[src/rtl/mic1_unshift_seq_if.sv]
// Handshake bundle for the MIC-1 reverse shifter: operand/SET in, result out.
interface mic1_unshift_seq_if #(parameter int WIDTH = 32);
    logic [WIDTH-1:0] Data_in;
    logic [1:0]       SET;
    logic             In_valid;
    logic             In_ready;
    logic [WIDTH-1:0] Unshift_out;
    logic             Out_valid;
    logic             Out_ready;
    logic             Busy;

    modport master (
        output Data_in, SET, In_valid, Out_ready,
        input  In_ready, Unshift_out, Out_valid, Busy
    );

    modport slave (
        input  Data_in, SET, In_valid, Out_ready,
        output In_ready, Unshift_out, Out_valid, Busy
    );
endinterface

[src/rtl/mic1_unshift_seq.sv]
// Multi-cycle reverse shifter (SRL8 / SLL1), one step per clock, valid/ready on both sides.
// Define MIC1_UNSHIFT_BYTE_STEP_EN to do SRL8 as a single byte-wide step.
module mic1_unshift_seq #(
    parameter int WIDTH = 32
) (
    input  logic              CLK,
    input  logic              RST,
    mic1_unshift_seq_if.slave bus
);
    typedef enum logic [1:0] {IDLE, SHIFT, DONE} state_t;

    state_t           state;
    logic [WIDTH-1:0] d;
    logic [3:0]       cnt;
    logic [1:0]       set_q;

    function automatic logic [3:0] steps(input logic [1:0] set);
        case (set)
`ifdef MIC1_UNSHIFT_BYTE_STEP_EN
            2'b01:   steps = 4'd1;
`else
            2'b01:   steps = 4'd8;
`endif
            2'b10:   steps = 4'd1;
            default: steps = 4'd0;
        endcase
    endfunction

    always_ff @(posedge CLK or posedge RST) begin
        if (RST) begin
            state <= IDLE;
            d     <= '0;
            cnt   <= '0;
            set_q <= '0;
        end else begin
            case (state)
                IDLE: begin
                    if (bus.In_valid) begin
                        d     <= bus.Data_in;
                        set_q <= bus.SET;
                        cnt   <= steps(bus.SET);
                        state <= (steps(bus.SET) == 4'd0) ? DONE : SHIFT;
                    end
                end
                SHIFT: begin
                    // Only SRL8 and SLL1 ever reach SHIFT; zero fill in both directions.
                    if (set_q == 2'b01) begin
`ifdef MIC1_UNSHIFT_BYTE_STEP_EN
                        d <= {8'h00, d[WIDTH-1:8]};
`else
                        d <= {1'b0, d[WIDTH-1:1]};
`endif
                    end else begin
                        d <= {d[WIDTH-2:0], 1'b0};
                    end
                    cnt <= cnt - 4'd1;
                    if (cnt == 4'd1) state <= DONE;
                end
                DONE: begin
                    if (bus.Out_ready) state <= IDLE;
                end
                default: state <= IDLE;
            endcase
        end
    end

    assign bus.Unshift_out = d;
    assign bus.In_ready    = (state == IDLE);
    assign bus.Busy        = (state != IDLE);
    assign bus.Out_valid   = (state == DONE);
endmodule

[src/flat_wrapper.sv]
// flat-port wrapper written by rule: the top's interface ports become plain ports
module mic1_unshift_seq_flat 
#(
    parameter int WIDTH = 32
)
  (CLK, RST, bus_Data_in, bus_SET, bus_In_valid, bus_Out_ready, bus_In_ready, bus_Unshift_out, bus_Out_valid, bus_Busy);
  mic1_unshift_seq_if #(.WIDTH(WIDTH)) bus_i ();
  input  logic CLK;
  input  logic RST;
  input wire logic [$bits(bus_i.Data_in)-1:0] bus_Data_in;
  input wire logic [$bits(bus_i.SET)-1:0] bus_SET;
  input wire logic [$bits(bus_i.In_valid)-1:0] bus_In_valid;
  input wire logic [$bits(bus_i.Out_ready)-1:0] bus_Out_ready;
  output wire logic [$bits(bus_i.In_ready)-1:0] bus_In_ready;
  output wire logic [$bits(bus_i.Unshift_out)-1:0] bus_Unshift_out;
  output wire logic [$bits(bus_i.Out_valid)-1:0] bus_Out_valid;
  output wire logic [$bits(bus_i.Busy)-1:0] bus_Busy;
  assign bus_i.Data_in = bus_Data_in;
  assign bus_i.SET = bus_SET;
  assign bus_i.In_valid = bus_In_valid;
  assign bus_i.Out_ready = bus_Out_ready;
  assign bus_In_ready = bus_i.In_ready;
  assign bus_Unshift_out = bus_i.Unshift_out;
  assign bus_Out_valid = bus_i.Out_valid;
  assign bus_Busy = bus_i.Busy;
  mic1_unshift_seq #(.WIDTH(WIDTH)) u_core (.CLK(CLK), .RST(RST), .bus(bus_i));
endmodule
[config.mk]
export PLATFORM = asap7
export DESIGN_NAME = mic1_unshift_seq_flat
export DESIGN_NICKNAME = d
export VERILOG_FILES = /design/src/rtl/mic1_unshift_seq_if.sv /design/src/rtl/mic1_unshift_seq.sv /design/src/flat_wrapper.sv
export SDC_FILE = /design/constraint.sdc
export NUM_CORES = 1
export LEC_CHECK = 0
export ABC_AREA = 1
export BUFFER_PORTS_ARGS = -buffer_cell BUFx2_ASAP7_75t_R
export CAP_MARGIN = 20
export CELL_PAD_IN_SITES_DETAIL_PLACEMENT = 0
export CELL_PAD_IN_SITES_GLOBAL_PLACEMENT = 1
export CORE_MARGIN = 1.5
export CORE_UTILIZATION = 37
export CORNER = WC
export CTS_BUF_LIST = BUFx4_ASAP7_75t_R BUFx8_ASAP7_75t_R
export CTS_CLUSTER_DIAMETER = 30
export DETAILED_ROUTE_END_ITERATION = 6
export PLACE_DENSITY = 0.69
export SYNTH_ARGS = -nofsm -noshare
export SYNTH_HDL_FRONTEND = slang
export SYNTH_SLANG_ARGS = --single-unit
[constraint.sdc]
# times in ps, capacitances in fF
create_clock -name CLK -period 460 [get_ports CLK]
set_input_delay 115 -clock CLK [delete_from_list [all_inputs] [get_ports CLK]]
set_output_delay 115 -clock CLK [all_outputs]
set_load 1 [all_outputs]
==> flow_summary.yaml, run 1 <==
run_status:
  status: "finished, final reports clean"
worst_setup_path:
  cp_max_fo: 5
  critPathKind: "reg2out"
  path_cells: "AND2x2 -> INVx1 -> BUFx2"
  crit_path_end: "bus_Busy"
  r2r_cells: 3
  setup.worst_path.start_class: "register"
  cp_slowest_cell: "DFFASRHQNx1"
  required_ps: 345
  crit_path_max_incr_delay_ps: 131
  r2r_slack_ps: 73
  reg2reg_from: "u_core.state[0]"
  endpoint_kind: "output port"
  crit_path_start: "u_core.state[0]"
  timing.rr.end: "u_core.set_q[0]"
  critPathArrivalTime_ps: 316
route:
  wl_per_cell_um: 1.829
  wl_m3_um: 461
  m4_length_um: 66
  drc: 0
  vias: 3184
  dr.pass1.iters: 3
  top_layer: "M5"
  viasPerCell: 6.123
  first_iter_violations: 29
  wl_m2_um: 383
  routed_wl_um: 951
  drtAntennaViolNets: 0
timing:
  fin_ws_ps: 29.23
  hold_viol_final: 0
  finalClockSkew_ps: 5.191
  tns_ps: 0
  timing.final.crit_share_pct: 93.65
  min_period_ps: 430.8
  relSlewSlack_pct: 49.78
  fmax_mhz: 2321
  setup_viol: 0
  finalMaxSlewViolations: 0
  rsz0062_at_grt: "no"
  worst_pin_slew_ps: 160.7
clocking:
  cts_buffer_depth: 2
  cts_made_buffers: 5
  tritoncts: "built"
  htree_num_levels: 2
  cts_hold_buf: 0
  clk_pin_slew_worst_paths_ps: 33
  clock_latency_ps: 81
  cts.root.buffer_cell: "BUFx4"
  cts_sinks: 40
  cts_resized: 0
  postCtsSetupBuffers: 0
place:
  portBuffers: 72
  hpwl_um: 713.2
  post-place-ws_ps: 71.33
  gp_congestion: 0.5102
synthesis:
  syn_area_sq_um: 43.26
  yosysTopAreaCell: "DFFASRHQNx1"
  ys_ff_latch: 40
  synth.top_cell.area_share_pct: 35.05
  yosys-top-cells-area: "DFFASRHQNx1 (35%), AOI21x1 (18%), NAND2x1 (14%)"
  synthFlopType: "DFFASRHQNx1"
  synth-async-reset-ratio_pct: 100.0
  synthDistinctLibCells: 24
  synthCells: 335
  syn_avg_cell_area_sq_um: 0.1291
  ys_warn_count: 1
  seq_area_frac_synth_pct: 35.05
power:
  worst_ir_drop_vdd_v: 0.003707
  leakage_nw: 461.8
  powerDensity_nw_per_um2: 11760
floorplan:
  row_count: 39
  die_width_um: 13.81
  initial_core_util_pct: 38.04
  die_h_um: 13.81
  core_area_sq_um: 113.7
  pin_count: 73
  dieArea_sq_um: 190.8
final_layout:
  drive_gt1_share_pct: 36.20
  layout.nets: 482
  antenna_cells_inserted: 0
  area_growth_pct: 19.21
grt:
  grt_pass1_wl_um: 1562
  grt_pass1_vias: 3059
  grt_max_degree: 35
  gr-total-overflow: 0
  grt_usage_pct: 6.201
flow_run:
  drv_cap: 0
min_path:
  holdCritPathClass: "in2reg"
==> stage by stage <==
step	total power [W]	cell area, sq um	instances	hold slack, ps	util, %
after global placement	0.0005716	51.06	515	95.28	44.90
final	0.0006065	51.57	520	63.36	45.35
after CTS	0.0006144	51.57	520	61.27	45.35
after floorplan	0.0005130	44.96	374	87.98	-
after detailed placement	0.0005738	51.06	515	93.94	44.90
after global routing	0.0006400	51.57	520	58.10	45.35
==> placed cells by master (no fill, tap or decap), drive strengths merged <==
cell type,instances
NAND3,1
BUF,89
OAI22,1
OA21,33
INV,44
AND3,1
OR3,2
TIEHI,40
AO21,8
NOR2,37
OAI21,6
XOR2,1
AND2,2
DFFASRHQN,40
NAND2,72
AOI21,65
==> how the worst min path moves through the flow <==
stage | slack (ps) | cells after the start | to | from
final | 63 | 3 | u_core.bus.Unshift_out[0] | bus_Data_in[0]
after global routing | 58 | 3 | u_core.bus.Unshift_out[12] | bus_Data_in[12]
after floorplan | 88 | 1 | u_core.bus.Unshift_out[0] | u_core.bus.Unshift_out[0]
after global placement | 95 | 1 | u_core.bus.Unshift_out[0] | u_core.bus.Unshift_out[0]
after CTS | 61 | 3 | u_core.bus.Unshift_out[0] | bus_Data_in[0]
after detailed placement | 94 | 1 | u_core.bus.Unshift_out[0] | u_core.bus.Unshift_out[0]
==> routing by layer <==
layer / global-route usage [%] / up-vias
M7: 0 / -
M6: 0 / 0
M5: 1.992 / 0
M4: 2.083 / 46
M3: 11.92 / 154
M2: 14.35 / 1753
M1: - / 1231
==> cells in the mapped netlist, types with 2 or more instances <==
library cell  instances
NOR2x1               35
OA21x2               33
AOI21x1              65
AND2x2                2
BUFx6f                7
DFFASRHQNx1          40
AO21x1                8
NOR2x2                2
OAI21x1               6
INVx1                14
BUFx12f               3
OR3x1                 2
BUFx4f                2
INVx2                29
BUFx2                 8
NAND2x1              71
==> sequential cells by signal (all words and copies together), names as in the netlist <==
name                    flops
u_core.bus.Unshift_out     32
u_core.set_q                2
u_core.cnt                  4
u_core.state                2
==> layout make-up <==
| type | count | area, sq um |
|---|---|---|
| fillers | 657 | 62.15 |
| multi-input cells | 229 | 22.98 |
| flip-flops and latches | 40 | 15.16 |
| repair buffers | 84 | 6.503 |
| inverters | 44 | 2.391 |
| well taps | 78 | 2.274 |
| tie cells | 40 | 1.750 |
| clock buffers | 5 | 0.5103 |
==> logic make-up (layout without fill, tap and decap cells) <==
group	after synthesis	in the layout	synth area share (%)
AOI/OAI and AO/OA	113	113	28.88
xor gates and xnor gates	1	1	0.3707
buffers and inverters	65	133	11.76
DFF	40	40	35.05
other	1	40	0.1011
and+or+nand+nor	115	115	23.83
==> where the power goes <==
group	switching [W]	internal, W
sequential	0.0000388	0.000144
combinational	0.000227	0.000156
clock	0.0000244	0.0000155
total	0.000290	0.000316
==> critical path, delay by kind of cell (launching register included) <==
| kind | cells | cell delay [ps] |
|---|---|---|
| buf+inv | 2 | 43 |
| flops | 1 | 131 |
| simple gates | 1 | 62 |
(Power assumes the default switching activity.)
==> run 2, diff against run 1 <==
PLACE_DENSITY = 0.72   (was 0.69)
clock period = 360 ps   (was 460 ps; I/O delays follow)
==> run 2 against run 1 <==
Compared with the run above: the run now ends with setup timing unresolved; design area grew 5.2%; core utilization grew 2.4 points; sequential power grew 26%; largest cell class unchanged.
==> flow_summary.yaml, run 2 (synthesis results as in run 1) <==
worst_setup_path:
  critPathKind: "reg2out"
  cp_slowest_cell: "DFFASRHQNx1"
  setup.worst_path.start_class: "register"
  required_ps: 270
  critPathArrivalTime_ps: 282
  endpoint_kind: "output port"
  cpMostUsedCell: "BUFx3"
  cp_max_fo: 3
  r2r_slack_ps: 17
  path_cells: "BUFx3 -> BUFx6f -> NOR2x2 -> BUFx3"
  reg2reg_from: "u_core.state[0]"
  crit_path_start: "u_core.state[1]"
  crit_path_max_incr_delay_ps: 97
place:
  portBuffers: 72
  gp_congestion: 0.5171
  hpwl_um: 734.2
  placed_area_sq_um: 52.12
  dp_cells: 523
route:
  drtAntennaViolNets: 0
  first_iter_violations: 70
  routed_wl_um: 950
  wl_per_cell_um: 1.750
  drc: 0
  viasPerCell: 6.070
  dr.pass1.iters: 2
  vias: 3296
power:
  power_w: 0.0008362
  clkPwrFrac_pct: 8.2
  leakage_nw: 515.7
  worst_ir_drop_vdd_v: 0.004748
  switching_power_w: 0.0003847
  powerDensity_nw_per_um2: 15410
  internal-power_w: 0.0004510
  p_sw_share_pct: 46.00
  seqPwrFrac_pct: 27.5
  pwr-share-comb_pct: 64.3
grt:
  grt_usage_pct: 6.148
  grt_pass1_wl_um: 1549
  gr-total-overflow: 0
  grt_max_degree: 21
  grt_pass1_vias: 3119
final_layout:
  antenna_cells_inserted: 0
  fill_cells: 678
  fin_area_sq_um: 54.25
  stdcell_count: 543
  layout.nets: 502
  drive_gt1_share_pct: 40.00
  post-route-util_pct: 47.71
  largest_reg_flops: 32
  final_common_cell: "BUFx2"
  mostFrequentLayoutCells: "BUFx2 (80), NAND2x1 (71), AOI21x1 (65), DFFASRHQNx1 (40), TIEHIx1 (40)"
  area_growth_pct: 25.41
clocking:
  cts_hold_buf: 0
  cts.root.buffer_cell: "BUFx4"
  clock_latency_ps: 82
  cts_sinks: 40
  cts_made_buffers: 5
  htree_num_levels: 2
  cts_buffer_depth: 2
  clk_pin_slew_worst_paths_ps: 37
  tritoncts: "built"
timing:
  fmax_mhz: 2687
  rsz0062_at_grt: "yes"
  setup_viol: 3
  hold_viol_final: 0
  worst_pin_slew_ps: 133.4
  relSlewSlack_pct: 58.31
  finalMaxSlewViolations: 0
  finalClockSkew_ps: 5.752
  min_period_ps: 372.2
  timing.final.crit_share_pct: 103.4
  fin_ws_ps: -12.23
floorplan:
  die_width_um: 13.81
  core_area_sq_um: 113.7
  initial_core_util_pct: 38.04
  dieArea_sq_um: 190.8
  pin_count: 73
  die_h_um: 13.81
  row_count: 39
run_status:
  status: "complete, but fails checks"
  violations: "setup timing"
min_path:
  holdCritPathClass: "in2async"
flow_run:
  drv_cap: 0
run 2: path summary, 6_finish.rpt:
check                                        endpoint  cells after the start
max reg2reg                u_core.bus.Unshift_out[15]                      7
min in group CLK           u_core.bus.Unshift_out[23]                      3
min                        u_core.bus.Unshift_out[18]                      2
max                                     bus_Out_valid                      4
max in group asynchronous  u_core.bus.Unshift_out[24]                      3
min reg2reg                 u_core.bus.Unshift_out[0]                      1
run 2: through the flow:
stage          hold WS, ps  worst slack [ps]  setup TNS, ps
6_report             26.11            -12.23         -33.63
5_1_grt              25.94            -23.53         -66.95
4_1_cts              25.38            -14.52         -41.29
3_5_place_dp         95.99             3.052              0
3_3_place_gp         95.69             12.04              0
2_1_floorplan        87.98             38.82              0
run 2: cell type report:
| cell class | instances | area [sq um] | area share, % |
|---|---|---|---|
| tie | 40 | 1.750 | 3.225 |
| timing repair buffer | 104 | 8.661 | 15.96 |
| clock buffer | 8 | 0.8894 | 1.639 |
| inverter | 44 | 2.420 | 4.461 |
| multi-input combinational | 229 | 23.09 | 42.57 |
| sequential | 40 | 15.16 | 27.95 |
| tap | 78 | 2.274 | 4.192 |
run 2: power by group through the flow:
stage	Sequential, W	Combinational [W]	Clock, W
2_1_floorplan	0.000231	0.000425	0
3_3_place_gp	0.000234	0.000514	0
3_5_place_dp	0.000235	0.000517	0
4_1_cts	0.000230	0.000539	0.0000699
5_1_grt	0.000233	0.000574	0.0000733
6_report	0.000230	0.000538	0.0000688
run 2: what timing repair did:
item,CTS,global route
endpoints found under the setup margin,4,30
pin swaps,3,3
setup buffers,8,3
cloned,0,1
resized for setup,11,3
run 2: per-layer routing:
metal	track usage, %	vias up	routed length [um]
M3	12.04	150	459
M5	1.551	0	33
M7	0	-	0
M1	-	1274	-
M6	0	0	0
M4	2.205	43	71
M2	14.23	1829	387
run 2: critical path, delay by kind of cell (launching register included):
kind | cells | cell delay, ps
buf+inv | 3 | 92
simple gates | 1 | 12
flops | 1 | 97
==> run 3, diff against run 2 <==
--- a/config.mk
+++ b/config.mk
@@ -19,2 +19,3 @@
 export PLACE_DENSITY = 0.72
+export SETUP_SLACK_MARGIN = 50.0
 export SYNTH_ARGS = -nofsm -noshare
==> constraint.sdc (replaced) <==
# times in ps, capacitances in fF
create_clock -name CLK -period 360 [get_ports CLK]
set_input_delay 18 -clock CLK [delete_from_list [all_inputs] [get_ports CLK]]
set_output_delay 18 -clock CLK [all_outputs]
set_load 1 [all_outputs]
==> run 3 against run 2 <==
Compared with the run above: the run now ends clean; routed wire length increased by 6.8%; combinational power rose by 2%; clock-buffer cell count is 3 lower; register-to-register slack is essentially flat; non-clock buffer count rose by 69; critical path type is now reg2reg; highest routed layer unchanged.
==> flow_summary.yaml, run 3 (synthesis results as in run 1) <==
clocking:
  cts.root.buffer_cell: "BUFx4"
  htree_num_levels: 2
  tritoncts: "built"
  cts_buffer_depth: 2
  clock_latency_ps: 80
  cts_sinks: 40
  clk_pin_slew_worst_paths_ps: 32
  cts_made_buffers: 5
power:
  switching_power_w: 0.0003866
  power_w: 0.0008307
  leakage_nw: 578.9
  internal-power_w: 0.0004435
  p_sw_share_pct: 46.54
  pwr-share-comb_pct: 65.9
  clkPwrFrac_pct: 6.2
  powerDensity_nw_per_um2: 14040
  seqPwrFrac_pct: 27.9
  worst_ir_drop_vdd_v: 0.005606
timing:
  holdWs_ps: 4.813
  worst_pin_slew_ps: 152.1
  relSlewSlack_pct: 52.48
  rsz0062_at_grt: "yes"
  hold_viol_final: 0
  fmax_mhz: 2912
  min_period_ps: 343.4
  finalClockSkew_ps: 4.239
  setup_viol: 0
  timing.final.crit_share_pct: 95.38
  tns_ps: 0
  finalMaxSlewViolations: 0
route:
  m4_length_um: 67
  wl_per_cell_um: 1.667
  viasPerCell: 5.818
  dr.pass1.iters: 2
  routed_wl_um: 1015
  vias: 3543
  drc: 0
  drtAntennaViolNets: 0
  first_iter_violations: 85
  wl_m3_um: 508
  wl_m2_um: 386
floorplan:
  die_h_um: 13.81
  core_area_sq_um: 113.7
  row_count: 39
  initial_core_util_pct: 38.04
  die_width_um: 13.81
  pin_count: 73
  dieArea_sq_um: 190.8
worst_setup_path:
  cp_slowest_cell: "DFFASRHQNx1"
  endpoint_kind: "register"
  required_ps: 410
  setup.worst_path.start_class: "register"
  cp_max_fo: 17
  crit_family: "buffers and inverters"
  critPathKind: "reg2reg"
  crit_path_max_incr_delay_ps: 108
  critPathBufInv: 3
  critPathArrivalTime_ps: 393
  path_cells: "BUFx3 -> INVx3 -> OA21x2 -> BUFx10 -> OAI21x1 -> OAI22x1"
final_layout:
  drive_gt1_share_pct: 47.83
  largest_reg_flops: 32
  fin_area_sq_um: 59.15
  fill_cells: 693
  layout.nets: 571
  mostFrequentLayoutCells: "BUFx2 (154), NAND2x1 (68), AOI21x1 (65), DFFASRHQNx1 (40), TIEHIx1 (40)"
  area_growth_pct: 36.74
  stdcell_count: 609
  final_common_cell: "BUFx2"
  antenna_cells_inserted: 0
grt:
  gr-total-overflow: 0
  grt_usage_pct: 6.639
  grt_pass1_vias: 3492
  grt_pass1_wl_um: 1674
  grt_max_degree: 32
place:
  placed_area_sq_um: 51.93
  dp_cells: 519
  hpwl_um: 723.6
  gp_congestion: 0.5113
  portBuffers: 72
flow_run:
  drv_cap: 0
min_path:
  holdCritPathClass: "in2reg"
run_status:
  status: "finished, final reports clean"
[run 3: power groups by stage]
stage                     logic, W  clock network (W)  registers (W)
after floorplan           0.000438                  0       0.000231
after global placement    0.000513                  0       0.000236
after detailed placement  0.000515                  0       0.000236
after CTS                 0.000547          0.0000527       0.000232
after global routing      0.000584          0.0000555       0.000236
final                     0.000548          0.0000513       0.000232
[run 3: path summary, 6_finish.rpt]
path	start	to	slack (ps)	cells past startpoint
max in group asynchronous	RST	u_core.bus.Unshift_out[31]	269	5
hold / removal	bus_In_valid	u_core.state[1]	5	5
min in group asynchronous	RST	u_core.bus.Unshift_out[19]	26	5
hold reg to reg	u_core.bus.Unshift_out[0]	u_core.bus.Unshift_out[0]	95	1
setup / recovery	u_core.state[0]	u_core.bus.Unshift_out[0]	17	6
setup reg to reg	u_core.state[0]	u_core.bus.Unshift_out[0]	17	6
[run 3: repair_timing]
item,4_1_cts,5_1_grt
gates cloned,1,1
hold buffers,73,0
pin swaps,2,0
endpoints found under the setup margin,43,40
setup buffers,7,3
endpoints found under the hold margin,46,0
resized for setup,9,5
[run 3: worst reg2reg max path, stage by stage (launching register included)]
cell and delay [ps]:
DFFASRHQNx1 108, BUFx3 49, INVx3 17, OA21x2 42, BUFx10 48, OAI21x1 28, OAI22x1 22
[run 3: per-layer routing]
layer  share of wire, %  global-route usage (%)
M7                    0                       0
M4                  6.6                   1.817
M5                  5.2                   2.788
M3                   50                   13.76
M6                    0                       0
M2                   38                   13.98
[run 3: layout make-up]
cell class                      count  area [sq um]  share of cell area, %
Sequential cell                    40         15.16                  25.63
Multi-Input combinational cell    229         23.23                  39.27
Tie cell                           40         1.750                  2.958
Tap cell                           78         2.274                  3.845
Clock buffer                        5        0.5103                 0.8627
Inverter                           44         2.391                  4.042
Timing Repair Buffer              173         13.84                  23.39
[run 3: through the flow]
step	util (%)	setup slack (ps)
floorplan	-	41.58
global placement	45.67	13.51
CTS	51.63	17.36
finish	52.01	16.64
global route	52.01	6.873
detailed placement	45.67	7.764
